File: config.mk
export PLATFORM = asap7
export DESIGN_NAME = hazard_scoreboard
export DESIGN_NICKNAME = d
export VERILOG_FILES = /design/src/rtl/hazard_pkg.sv /design/src/rtl/hazard_sb_entry.sv /design/src/rtl/hazard_scoreboard.sv
export SDC_FILE = /design/constraint.sdc
export NUM_CORES = 1
export LEC_CHECK = 0
export ABC_AREA = 1
export BUFFER_PORTS_ARGS = -buffer_cell BUFx2_ASAP7_75t_R
export CAP_MARGIN = 10
export CORE_ASPECT_RATIO = 1.4
export CORE_MARGIN = 2
export CORE_UTILIZATION = 50
export CORNER = WC
export DETAILED_ROUTE_END_ITERATION = 10
export GPL_ROUTABILITY_DRIVEN = 1
export PLACE_DENSITY_LB_ADDON = 0.05
export SYNTH_ARGS = -nofsm -noshare
export SYNTH_HDL_FRONTEND = slang
export SYNTH_SLANG_ARGS = --single-unit
File: constraint.sdc
# times in ps, capacitances in fF
create_clock -name clk -period 580 [get_ports clk]
set_input_delay 0 -clock clk [delete_from_list [all_inputs] [get_ports clk]]
set_output_delay 0 -clock clk [all_outputs]
set_load 2 [all_outputs]
File: src/rtl/hazard_pkg.sv
// Shared constants for the load-use / branch hazard scoreboard: issue latencies,
// stall_cause bit positions and the countdown width helper.
package hazard_pkg;

  localparam int ALU_LAT_FWD      = 1;
  localparam int ALU_LAT_NOFWD    = 3;
  localparam int LOAD_EXTRA_FWD   = 1;
  localparam int LOAD_EXTRA_NOFWD = 2;

  localparam int CAUSE_RS = 0;
  localparam int CAUSE_RT = 1;

  // Widest value ever loaded is max(ALU no-forward, LOAD_LAT + 2).
  function automatic int cnt_width(input int load_lat);
    int maxv;
    maxv = (load_lat + LOAD_EXTRA_NOFWD > ALU_LAT_NOFWD) ? load_lat + LOAD_EXTRA_NOFWD
                                                         : ALU_LAT_NOFWD;
    return $clog2(maxv + 1);
  endfunction

endpackage

File: src/rtl/hazard_sb_entry.sv
// One per-register countdown: cycles until the register value is visible to an
// ID-stage consumer. A load overrides the running decrement.
module hazard_sb_entry
  import hazard_pkg::*;
#(
  parameter int CW = 2
) (
  input  logic          clk,
  input  logic          rst_n,
  input  logic          load_i,
  input  logic [CW-1:0] load_val_i,
  output logic [CW-1:0] cnt_o
);

  logic [CW-1:0] cnt_q;
  logic [CW-1:0] cnt_d;

  always_comb begin
    cnt_d = cnt_q;
    if (load_i) begin
      cnt_d = load_val_i;
    end else if (cnt_q != '0) begin
      cnt_d = cnt_q - CW'(1);
    end
  end

  always_ff @(posedge clk or negedge rst_n) begin
    if (!rst_n) begin
      cnt_q <= '0;
    end else begin
      cnt_q <= cnt_d;
    end
  end

  assign cnt_o = cnt_q;

endmodule

File: src/rtl/hazard_scoreboard.sv
// ID-stage hazard scoreboard: per-register countdowns decide whether the
// instruction in ID must stall (freeze IF/ID, bubble into ID/EX).
module hazard_scoreboard
  import hazard_pkg::*;
#(
  parameter int NREG     = 32,
  parameter int AW       = 5,
  parameter int LOAD_LAT = 1,
  parameter int FWD_EN   = 1
) (
  input  logic          clk,
  input  logic          rst_n,
  input  logic          id_valid,
  input  logic [AW-1:0] id_rs,
  input  logic [AW-1:0] id_rt,
  input  logic          id_rs_used,
  input  logic          id_rt_used,
  input  logic          id_branch,
  input  logic [AW-1:0] id_dst,
  input  logic          id_wr_en,
  input  logic          id_load,
  input  logic          flush,
  output logic          stall,
  output logic          bubble,
  output logic [1:0]    stall_cause,
  output logic [31:0]   stall_count
);

  localparam int CW = cnt_width(LOAD_LAT);

  localparam logic [CW-1:0] ALU_VAL = (FWD_EN != 0) ? CW'(ALU_LAT_FWD) : CW'(ALU_LAT_NOFWD);
  localparam logic [CW-1:0] LD_VAL  = (FWD_EN != 0) ? CW'(LOAD_LAT + LOAD_EXTRA_FWD)
                                                    : CW'(LOAD_LAT + LOAD_EXTRA_NOFWD);
  // With forwarding, an EX/MEM result one cycle away is still usable by ALU consumers.
  localparam logic [CW-1:0] THR_ALU = (FWD_EN != 0) ? CW'(1) : CW'(0);

  if ($clog2(NREG) != AW) begin : g_bad_aw
    $error("hazard_scoreboard: $clog2(NREG) must equal AW");
  end
  if (LOAD_LAT < 1 || LOAD_LAT > 4) begin : g_bad_lat
    $error("hazard_scoreboard: LOAD_LAT must be in 1..4");
  end

  logic [CW-1:0] cnt [NREG];
  logic [CW-1:0] thr;
  logic [CW-1:0] ld_val;
  logic          rs_haz;
  logic          rt_haz;
  logic          issue;
  logic [31:0]   stall_count_q;
  logic [31:0]   stall_count_d;

  assign cnt[0] = '0;

  always_comb begin
    thr    = id_branch ? '0 : THR_ALU;
    rs_haz = id_rs_used && (id_rs != '0) && (cnt[id_rs] > thr);
    rt_haz = id_rt_used && (id_rt != '0) && (cnt[id_rt] > thr);
    stall_cause           = '0;
    stall_cause[CAUSE_RS] = rs_haz;
    stall_cause[CAUSE_RT] = rt_haz;
  end

  assign stall  = id_valid && !flush && (stall_cause != 2'b00);
  assign bubble = stall;

  assign issue  = id_valid && !stall && !flush && id_wr_en && (id_dst != '0);
  assign ld_val = id_load ? LD_VAL : ALU_VAL;

  for (genvar r = 1; r < NREG; r++) begin : g_entry
    hazard_sb_entry #(
      .CW(CW)
    ) u_entry (
      .clk       (clk),
      .rst_n     (rst_n),
      .load_i    (issue && (id_dst == AW'(r))),
      .load_val_i(ld_val),
      .cnt_o     (cnt[r])
    );
  end

  always_comb begin
    stall_count_d = stall_count_q;
    if (stall && (stall_count_q != 32'hFFFF_FFFF)) begin
      stall_count_d = stall_count_q + 32'd1;
    end
  end

  always_ff @(posedge clk or negedge rst_n) begin
    if (!rst_n) begin
      stall_count_q <= '0;
    end else begin
      stall_count_q <= stall_count_d;
    end
  end

  assign stall_count = stall_count_q;

endmodule

[After elaboration in Yosys (flattened, before gate mapping)]
Index checks and enable logic that the tools add are counted.
Storage, ports and cells
  output and inout port bits: 36
  logic and storage cells: 282
  flip-flop bits (word level): 94
  input port bits: 24
Operators by class
  reductions and logical operators: 110
  $lt $le $gt $ge: 4
  bitwise operators: 2
  eq/ne operators: 32
  multiplexer cells: 70
  add/sub/neg operators: 32
Operator list (number)
  $mux W2: 67
  $reduce_bool A2 Y1: 63
  $eq A5 B5 Y1 const B: 16
  $sub A2 B1 Y2 const B: 31
  $logic_and A1 B1 Y1: 42
  $eq A5 B4 Y1 const B: 8
  $add A32 B1 Y32 const B: 1
  $ne A32 B32 Y1 const B: 1
  $bmux W2 S5: 2
  $eq A5 B3 Y1 const B: 4
  $reduce_bool A5 Y1: 3
  $ge A6 B6 Y1 const B: 2
  $not A5 Y6: 2
  $eq A5 B2 Y1 const B: 2
  $eq A5 B1 Y1 const B: 1
  $gt A2 B1 Y1: 2
  $logic_not A1 Y1: 2
  $mux W1: 1

[Logic depth before layout (Yosys ltp)]
Gate-level depths: netlist (run 1).
  word-level depth: 15
  mapped depth: 16
  mapped depth without buffers: 14

[Cells and area by module]
From an unflattened synthesis (run 1), not the netlist that was laid out.
Unflattened totals
  cells, all modules: 1035
  area, all modules: 132.809 um2
By module, submodules not included
  hazard_scoreboard: area an instance 83.995 um2, times used 1, sequential area each 12.131 um2, cells each 694
  hazard_sb_entry: area an instance 1.575 um2, times used 31, sequential area each 0.758 um2, cells each 11

[Worst setup path after synthesis (run 1)]
No wires, ideal clock.
  kind: reg2reg
  start: register stall_count_q[0], in the netlist stall_count[0]
  end: register stall_count_q[24], in the netlist stall_count[24]
  setup slack: -17.3 ps
  arrival: 560.0 ps
  stages on the path, launching flop included: 13
  buffers on the path: 2
  data required time: 542.7 ps
  path through: DFFASRHQNx1 NOR2x1 AND2x2 AND3x1 AND3x1 NAND2x1 OR2x2 NOR2x1 AND2x2 BUFx3 BUFx3 OAI21x1 OAI21x1
Between the ends
  longest elaborated chain between the ends: 2
  elaborated cells between the ends (all ways): 3
  classes of those cells: add/sub: 1; eq/ne: 1; reduce/logical: 1
Ends and longest elaborated chain
  start: declaration: RTL line hazard_scoreboard.sv:50  | logic [31:0] stall_count_q;
  start signal: assignment: RTL line hazard_scoreboard.sv:93  | stall_count_q <= stall_count_d;
  branches (longest 2 deep; another with $add A32 B1 Y32)
Parallel ways; which one is timed is not known.
A chain may end at the register's enable or synchronous reset.

[Final worst setup path (run 1)]
  start: register g_entry[6].u_entry.cnt_q[0]
  end: register g_entry[17].u_entry.cnt_q[1]
Between the ends
  longest elaborated chain between the ends: 14
  elaborated cells between the ends (all ways): 20
  classes of those cells: order compare: 2; mux: 7; reduce/logical: 11
Ends and longest elaborated chain
  start: declaration: RTL line hazard_sb_entry.sv:15  | logic [CW-1:0] cnt_q;
  start signal: assignment: RTL line hazard_sb_entry.sv:31  | cnt_q <= cnt_d;
  $bmux W2 S5 (on tied branches): RTL line hazard_scoreboard.sv:57, hazard_scoreboard.sv:58
  $mux W2 (on tied branches) (2 in a row): RTL line hazard_scoreboard.sv:57, hazard_scoreboard.sv:58
  $gt A2 B1 Y1 (on tied branches): RTL line hazard_scoreboard.sv:57, hazard_scoreboard.sv:58
  $logic_and A1 B1 Y1 (on tied branches): RTL line hazard_scoreboard.sv:57, hazard_scoreboard.sv:58
  $reduce_bool A2 Y1 *: RTL line hazard_scoreboard.sv:64  | assign stall = id_valid && !flush && (stall_cause != 2'b00);
  $logic_and A1 B1 Y1 *: RTL line hazard_scoreboard.sv:64
  $logic_not A1 Y1 *: RTL line hazard_scoreboard.sv:67  | assign issue = id_valid && !stall && !flush && id_wr_en && (id_dst != '0);
  $logic_and A1 B1 Y1 * (4 in a row): RTL line hazard_scoreboard.sv:67
  $logic_and A1 B1 Y1 *: RTL line hazard_scoreboard.sv:76  | .load_i (issue && (id_dst == AW'(r))),
  $mux W2 or $reduce_bool A2 Y1 (tied branches)
  end signal: assignment: RTL line hazard_sb_entry.sv:31
  end: declaration: RTL line hazard_sb_entry.sv:15
Every way passes the cells marked *; elsewhere a longest branch is shown, timed or not. The select of a mux whose other input is x is not followed.

==> results.toml, run 1 <==
[hold_path]
min-delay-path-class = "input pin to flip-flop"

[detailed_routing]
drcViolationCount = 0
routedWlPerCell_um = 2.077
via_per_inst = 6.696
ant_nets = 0
m2Wirelength_um = 1070
wl_um = 2916
drt-pass1-iter-count = 4
num_vias = 9401
drtIter0Drc = 185
m3_wirelength_um = 1574
wl_m4_um = 214

[sta]
fin_crit_sh = 0.9814
hold_viol = 0
tightest_slew_ps = 226.2
setup_viol = 0
skew_ps = 7.934
fmax_mhz = 1757
period_needed_ps = 569.2
maxSlewViolCount = 0
slew_headroom = 0.2931
grt_setup_unrepaired = "true"
fin_ws_ps = 10.80

[yosys]
synth-seq-cells = 94
yosysWarnings = 1
synth_area_um2 = 130.2
yosysTopAreaCell = "DFFASRHQNx1"
syn_area_per_cell_um2 = 0.1244
synth_cell_type_count = 33
synthTopCellsByArea = "DFFASRHQNx1 (27%), OAI21x1 (18%), NOR2x1 (12%)"
synth_cells = 1046
ys_seq_area_frac = 0.2738
yosysTopAreaCellShare = 0.2738

[critical_path]
path_cells = "NOR2x1 > OAI21x1 > NAND3x1 > NAND2x1 > AOI21x1 > OAI21x1 > AOI21x1 > BUFx6f > NOR3x2 > BUFx6f > BUFx3 > AOI21x1 > AOI21x1"
crit_path_max_incr_delay_ps = 119
endpoint_kind = "flip-flop"
worst-path-max-fanout = 14
crit_path_frequent_cell = "AOI21x1"
setup.worst_path.class = "flip-flop to flip-flop"
crit_arrival_ps = 639
slowest_stage = "DFFASRHQNx1"
critical_path_required_ps = 650
start_kind = "flip-flop"

[die]
die_w_um = 17.64
pin_count = 60
design.core.area_um2 = 256.2
die_h_um = 23.09
fp.dieArea_um2 = 407.2
row_count = 70
start_util = 0.5081

[cts]
clk_root_buffer_cell = "BUFx4"
cts_tree = "done"
cts-buffers-inserted = 9
cts_max_path_buffers = 2
cts_sinks = 94
htreeDepth = 3
clk_pin_slew_worst_paths_ps = 45
clock_latency_ps = 99

[global_routing]
grt_overflow = 0
grt_pass1_wl_um = 4629
grt_util_m2 = 0.1903
grt_max_degree = 49
use_m3 = 0.1942
grt_pass1_vias = 8892
grt-busiest-layer = "M3"
m4_usage = 0.02651
grt_usage = 0.08901

[placed_design]
gp_congestion = 0.5978
port_buffers = 59
placed_area_um2 = 143.1
place_hpwl_um = 2291
place_ws_ps = 13.33

[layout]
final_nets = 1283
syn2layout_area_growth_pct = 14.51
final_area_um2 = 149.0
antenna_cells = 0
drive_gt1_frac = 0.2310

[power_and_ir_drop]
vdd_drop_max_v = 0.001500
fin_total_pwr_mw = 0.7224
p_per_area_nw_per_um2 = 4847
p_leak_nw = 1556

[run_status]
outcome = "finished, final reports clean"

[job]
drv_cap = 0
area by class of cell:
type / count / area [um^2]
fillers: 1565 / 107.1
repair buffers: 177 / 14.80
inverters: 139 / 6.299
tie cells: 94 / 4.112
clock buffers: 13 / 1.677
well taps: 140 / 4.082
clock inverters: 3 / 0.2770
flip-flops and latches: 94 / 35.63
multi-input cells: 744 / 82.16
per-layer routing:
| metal | vias to the layer above | part of all wire |
|---|---|---|
| M1 | 3691 | - |
| M6 | 0 | 0 |
| M4 | 47 | 0.073 |
| M2 | 5306 | 0.37 |
| M7 | - | 0 |
| M5 | 0 | 0.019 |
| M3 | 357 | 0.54 |
synthesized netlist by cell type (all sizes together):
cell type / n
AOI21: 118
XOR2: 30
NOR3: 1
NAND3: 45
AND5: 1
OAI22: 2
OA21: 5
AND3: 13
OAI21: 198
OR4: 2
TIEHI: 1
AOI22: 2
DFFASRHQN: 94
XNOR2: 19
INV: 139
AO21: 3
NAND2: 70
OR2: 3
OR3: 21
NOR2: 182
BUF: 68
AND2: 25
AND4: 4
cell families (layout without fill, tap and decap cells):
kind of cell,after synthesis,count (layout),share of synthesized area
simple gates,367,367,0.2766
compound gates,328,328,0.2936
buf+inv,207,332,0.09533
flops,94,94,0.2738
xor+xnor,49,49,0.06038
other cells,1,94,0.0003361
through the flow:
stage,hold WS (ps),std cells,util,TNS (ps)
after CTS,0.4330,1385,0.5756,0
after detailed placement,45.45,1341,0.5588,0
after floorplan,-28.25,1139,-,-144.0
after global placement,45.35,1341,0.5588,0
after global routing,0.4972,1404,0.5818,-26.66
final,6.933,1404,0.5818,0
worst max-delay path, delay by kind of cell, from the launching register on:
kind | cells | cell delay, ps
compound gates | 6 | 159
buf+inv | 3 | 137
flops | 1 | 119
simple gates | 4 | 116
cell usage in the layout, fill, tap and decap left out, types with 3 or more instances in the layout:
cell	n
AND4x1	4
BUFx3	12
BUFx2	140
DFFASRHQNx1	94
BUFx4	10
BUFx6f	17
AND3x1	12
INVx5	3
XOR2x2	30
INVx2	5
NAND2x1	65
OR2x2	3
XNOR2x2	19
TIEHIx1	94
NAND3x1	45
BUFx8	3
BUFx10	3
AND2x2	24
INVx3	4
OAI21x1	198
AOI21x1	118
NAND2x2	5
NOR2x1	182
OR3x1	21
BUFx5	3
OA21x2	5
INVx1	130
what timing repair did:
item,4_1_cts,5_1_grt
setup buffers,21,19
endpoints found under the setup margin,2,52
hold buffers,7,0
hold endpoints to repair,58,0
pin swaps,3,5
registers in the layout, indices dropped and copies added, names as in the netlist:
register	flops
stall_count	32
g_entry.u_entry.cnt_o	62
worst paths after layout:
kind	slack, ps	start	endpoint	depth (start not counted)
worst max register to register	11	g_entry[6].u_entry.cnt_o[0]	g_entry[17].u_entry.cnt_o[1]	13
worst min register to register	103	g_entry[4].u_entry.cnt_o[0]	g_entry[4].u_entry.cnt_o[1]	3
min in group asynchronous	8	rst_n	g_entry[8].u_entry.cnt_o[0]	5
max in group asynchronous	505	rst_n	stall_count[28]	5
worst max-delay path	11	g_entry[6].u_entry.cnt_o[0]	g_entry[17].u_entry.cnt_o[1]	13
worst min-delay path	7	id_load	g_entry[18].u_entry.cnt_o[0]	6
report_power, final:
part	leakage [nW]	switching (mW)	total [mW]	internal, mW
Clock	34.5	0.0538	0.0985	0.0446
Sequential	191	0.0470	0.223	0.176
Combinational	1330	0.221	0.401	0.178
(Power assumes the default switching activity.)
==> run 2: changes to the inputs <==
--- a/config.mk
+++ b/config.mk
@@ -9,5 +9,5 @@
 export BUFFER_PORTS_ARGS = -buffer_cell BUFx2_ASAP7_75t_R
 export CAP_MARGIN = 10
-export CORE_ASPECT_RATIO = 1.4
+export CORE_ASPECT_RATIO = 1.2
 export CORE_MARGIN = 2
 export CORE_UTILIZATION = 50
==> constraint.sdc (replaced) <==
# times in ps, capacitances in fF
create_clock -name clk -period 580 [get_ports clk]
set_input_delay 116 -clock clk [delete_from_list [all_inputs] [get_ports clk]]
set_output_delay 116 -clock clk [all_outputs]
set_load 2 [all_outputs]
==> run 2 against run 1 <==
Cell count rose by 3.9%. Hold slack gained 29 ps. Die area fell by 0.31%. Highest routed layer unchanged. Non-clock buffer count is 67 higher. Wire length is 2.2% higher. Sequential share of layout area is 1.2 points lower. Sequential power barely moved. The run now ends with negative setup slack unresolved.
==> results.toml, run 2 (same netlist as run 1, synthesis figures left out) <==
[run_status]
outcome = "complete, but fails checks"
violations = "negative setup slack"

[sta]
hold_viol = 0
fmax_mhz = 1602
skew_ps = 8.223
tightest_slew_ps = 242.9
maxSlewViolCount = 0
fin_ws_ps = -44.32
slew_headroom = 0.2408
period_needed_ps = 624.3
grt_setup_unrepaired = "true"
setup_viol = 45
fin_crit_sh = 1.076

[placed_design]
place_ws_ps = -84.41
port_buffers = 59
place_hpwl_um = 2360
gp_congestion = 0.5943

[critical_path]
endpoint_kind = "output pin"
worst-path-max-fanout = 7
worstSetupStartpoint = "id_rs[0]"
reg2regPathDepth = 15
start_kind = "input pin"
reg2reg_from = "g_entry[4].u_entry.cnt_o[1]"
regToRegEndpoint = "g_entry[26].u_entry.cnt_o[1]"
regToRegSetupSlack_ps = -10
critical_path_required_ps = 464
setup.worst_path.class = "input pin to output pin"
crit_arrival_ps = 508

[global_routing]
grt_pass1_vias = 9161
grt_max_degree = 54
grt_overflow = 0
grt_pass1_wl_um = 4724
grt_usage = 0.08941

[die]
row_count = 64
start_util = 0.5147
pin_count = 60
design.core.area_um2 = 252.9
fp.dieArea_um2 = 405.9
die_w_um = 18.73
die_h_um = 21.67

[layout]
final_nets = 1350
final_core_util = 0.6215
syn2layout_area_growth_pct = 20.75
drive_gt1_frac = 0.2757
largest_reg_flops = 62
fillCellCount = 1473
mostFrequentLayoutCells = "OAI21x1 (198), NOR2x1 (180), BUFx2 (172)"
antenna_cells = 0
final_common_cell = "OAI21x1"

[job]
drv_cap = 0

[detailed_routing]
routedWlPerCell_um = 2.042
wl_m4_um = 231
drcViolationCount = 0
ant_nets = 0
via_per_inst = 6.633
wl_um = 2979
num_vias = 9677
m2Wirelength_um = 1121
drtIter0Drc = 138
m3_wirelength_um = 1589
drt-pass1-iter-count = 4

[cts]
clk_root_buffer_cell = "BUFx4"
htreeDepth = 3
clock_latency_ps = 98
cts_sinks = 94
cts-buffers-inserted = 9
cts_max_path_buffers = 2
cts_tree = "done"
clk_pin_slew_worst_paths_ps = 44

[power_and_ir_drop]
p_per_area_nw_per_um2 = 4699
p_leak_nw = 1760
vdd_drop_max_v = 0.001504

[hold_path]
min-delay-path-class = "input pin to asynchronous set/reset pin"
## run 2: cell types whose count changed in the layout (fill, tap and decap cells not counted), sizes merged
cell | before | now
BUF | 190 | 257
## run 2: worst max-delay path by stage
| stage | end | slack (ps) | cells after the start |
|---|---|---|---|
| final | stall | -44 | 13 |
| after global routing | bubble | -66 | 12 |
| after CTS | stall | -39 | 12 |
| after detailed placement | stall | -84 | 12 |
| after global placement | stall | -80 | 12 |
| after floorplan | stall | -48 | 14 |
## run 2: power breakdown
part / internal (mW) / switching (mW) / leakage, nW
logic: 0.191 / 0.228 / 1540
clock network: 0.0415 / 0.0530 / 32.5
registers: 0.176 / 0.0474 / 191
## run 2: area by class of cell
type | count | area (um^2) | area share
Timing Repair Buffer | 244 | 22.69 | 0.1444
Tie cell | 94 | 4.112 | 0.02616
Clock buffer | 13 | 1.575 | 0.01002
Clock inverter | 3 | 0.2916 | 0.001855
Inverter | 139 | 6.444 | 0.04101
Tap cell | 128 | 3.732 | 0.02375
Multi-Input combinational cell | 744 | 82.68 | 0.5261
Sequential cell | 94 | 35.63 | 0.2267
## run 2: critical path, cell delays in order
cell and delay, ps:
BUFx2 49, INVx11 23, BUFx3 40, NOR2x1 26, OAI21x1 29, AOI21x1 21, OAI21x1 26, AOI21x1 21
OAI21x1 22, AOI21x1 31, OAI21x1 46, INVx4 20, BUFx6f 28
## run 2: through the flow
stage / std cells / setup TNS [ps] / instance area, um^2 / total power [mW] / hold slack (ps)
floorplan: 1139 / -69.31 / 135.5 / 0.5492 / 87.75
global placement: 1390 / -5629 / 149.2 / 0.6260 / 103.8
detailed placement: 1390 / -5944 / 149.2 / 0.6275 / 104.5
CTS: 1442 / -171.6 / 154.0 / 0.7350 / 43.83
global route: 1459 / -1261 / 157.2 / 0.7722 / 35.26
finish: 1459 / -577.8 / 157.2 / 0.7385 / 35.98
## run 2: per-layer routing
layer / up-vias / track usage / part of all wire
M1: 3824 / - / -
M2: 5441 / 0.1995 / 0.38
M3: 380 / 0.1922 / 0.53
M4: 32 / 0.02505 / 0.078
M5: 0 / 0.01413 / 0.012
M6: 0 / 0 / 0
M7: - / 0 / 0
## run 2: timing repair
item / CTS / global route
gates resized for setup: 13 / 40
setup buffers: 35 / 14
hold buffers: 0 / 0
endpoints found under the setup margin: 14 / 72
pin swaps: 22 / 3
cloned: 1 / 4
==> run 3: changes to the inputs <==
- CTS_BUF_LIST: unset -> BUFx2_ASAP7_75t_R BUFx4_ASAP7_75t_R BUFx8_ASAP7_75t_R
==> run 3 against run 2 <==
Clock-buffer cell count fell by 2. Non-clock buffer count is 2 higher. Flip-flop and latch count did not move. Hold slack gained 0.11 ps. The flow still finishes with violations (negative setup slack). Total power fell by 1.3%. Highest routed layer unchanged. Sequential power about the same. Global-route usage about the same. Worst setup slack gained 11 ps. Combinational power is essentially flat. Cell area decreased by 0.11%. Clock power down 11%.
==> results.toml, run 3 (same netlist as run 1, synthesis figures left out) <==
[sta]
fin_crit_sh = 1.057
setup_viol = 26
fin_ws_ps = -33.14
fmax_mhz = 1631
skew_ps = 9.002
setup_tns_ps = -178.9
hold_viol = 0
tightest_slew_ps = 243.1
slew_headroom = 0.2403
period_needed_ps = 613.1
maxSlewViolCount = 0
grt_setup_unrepaired = "true"

[power_and_ir_drop]
p_sw_mw = 0.3287
sw_frac_of_total = 0.4509
fin_total_pwr_mw = 0.7289
p_int_mw = 0.3985
comb_power_share = 0.578
p_seq_frac = 0.306
p_per_area_nw_per_um2 = 4643
vdd_drop_max_v = 0.001673
clkPwrFrac = 0.115
p_leak_nw = 1754

[placed_design]
place_hpwl_um = 2360
port_buffers = 59
gp_congestion = 0.5943

[detailed_routing]
via_per_inst = 6.614
drt-pass1-iter-count = 4
ant_nets = 0
drtIter0Drc = 131
wl_um = 2982
routedWlPerCell_um = 2.041
drcViolationCount = 0
num_vias = 9663

[cts]
htreeDepth = 3
cts_sinks = 94
clock_latency_ps = 99
holdBufCountCts = 0
clk_pin_slew_worst_paths_ps = 44
cts-buffers-inserted = 9
cts_tree = "done"
clk_root_buffer_cell = "BUFx4"
cts_max_path_buffers = 2

[die]
design.core.area_um2 = 252.9
fp.dieArea_um2 = 405.9
die_w_um = 18.73
row_count = 64
start_util = 0.5147
die_h_um = 21.67
pin_count = 60

[run_status]
outcome = "complete, but fails checks"
violations = "negative setup slack"

[global_routing]
grt_usage = 0.08934
grt_overflow = 0
grt_pass1_wl_um = 4724
grt_max_degree = 54
grt_pass1_vias = 9161

[layout]
fillCellCount = 1470
antenna_cells = 0
final_common_cell = "OAI21x1"
drive_gt1_frac = 0.2768
mostFrequentLayoutCells = "OAI21x1 (198), NOR2x1 (180), BUFx2 (174)"
largest_reg_flops = 62
final_nets = 1352
syn2layout_area_growth_pct = 20.61

[critical_path]
start_kind = "flip-flop"
reg2regPathDepth = 15
crit_arrival_ps = 497
regToRegEndpoint = "g_entry[26].u_entry.cnt_o[1]"
worst-path-max-fanout = 3
regToRegSetupSlack_ps = -9
critPathCapture = "stall"
setup.worst_path.class = "flip-flop to output pin"
critical_path_required_ps = 464
worstSetupStartpoint = "g_entry[29].u_entry.cnt_o[0]"
reg2reg_from = "g_entry[4].u_entry.cnt_o[1]"
endpoint_kind = "output pin"

[job]
drv_cap = 0

[hold_path]
min-delay-path-class = "input pin to asynchronous set/reset pin"
run 3: cell count changes in the layout (fill, tap and decap cells not counted), sizes merged:
cell and delta:
INV +2
run 3: worst min-delay path by stage:
stage	from	end	slack, ps	depth (start not counted)
after detailed placement	g_entry[5].u_entry.cnt_o[0]	g_entry[5].u_entry.cnt_o[1]	105	3
after global routing	rst_n	stall_count[29]	36	1
after CTS	rst_n	stall_count[29]	44	1
after floorplan	rst_n	g_entry[10].u_entry.cnt_o[0]	88	0
final	rst_n	stall_count[29]	36	1
after global placement	g_entry[5].u_entry.cnt_o[0]	g_entry[5].u_entry.cnt_o[1]	104	3
run 3: power groups by stage:
stage	Combinational [mW]	Clock (mW)	Sequential, mW
final	0.422	0.0842	0.223
after global placement	0.393	0	0.233
after CTS	0.415	0.0855	0.224
after detailed placement	0.395	0	0.233
after global routing	0.446	0.0901	0.226
after floorplan	0.327	0	0.222
run 3: what timing repair did:
item	4_1_cts	5_1_grt
gates cloned	1	4
resized for setup	15	37
setup buffers	35	16
pin swaps	22	7
setup endpoints to repair	16	72
hold endpoints to repair	0	0
run 3: per-layer routing:
layer  vias to the layer above  global-route usage  wire (um)
M3                         372              0.1924       1598
M1                        3828                   -          -
M4                          30             0.02505        231
M5                           0             0.01355         36
M6                           0                   0          0
M7                           -                   0          0
M2                        5433              0.1995       1115
run 3: worst max-delay path: stages, from the launching register on:
cell         delay (ps)
DFFASRHQNx1         125
NOR2x2               29
OAI21x1              25
AOI21x1              24
OAI21x1              24
AOI21x1              21
OAI21x1              23
AOI21x1              31
OAI21x1              46
INVx4                20
BUFx6f               28
run 3: metrics by stage:
stage               hold slack (ps)  utilization  setup WS, ps  area, um^2  std cells
finish                        36.09       0.6208        -33.14       157.0       1461
CTS                           44.15       0.6082        -38.65       153.8       1442
global placement              103.8       0.5899        -79.88       149.2       1390
floorplan                     87.75            -        -47.82       135.5       1139
global route                  35.72       0.6208        -65.28       157.0       1461
detailed placement            104.5       0.5899        -84.41       149.2       1390
run 3: area by class of cell:
| cell class | instances | area (um^2) | share of cell area |
|---|---|---|---|
| Inverter | 139 | 6.444 | 0.04105 |
| Timing Repair Buffer | 246 | 22.80 | 0.1453 |
| Tie cell | 94 | 4.112 | 0.02619 |
| Multi-Input combinational cell | 744 | 82.68 | 0.5267 |
| Clock buffer | 11 | 1.166 | 0.007430 |
| Sequential cell | 94 | 35.63 | 0.2270 |
| Clock inverter | 5 | 0.4082 | 0.002601 |
| Tap cell | 128 | 3.732 | 0.02378 |
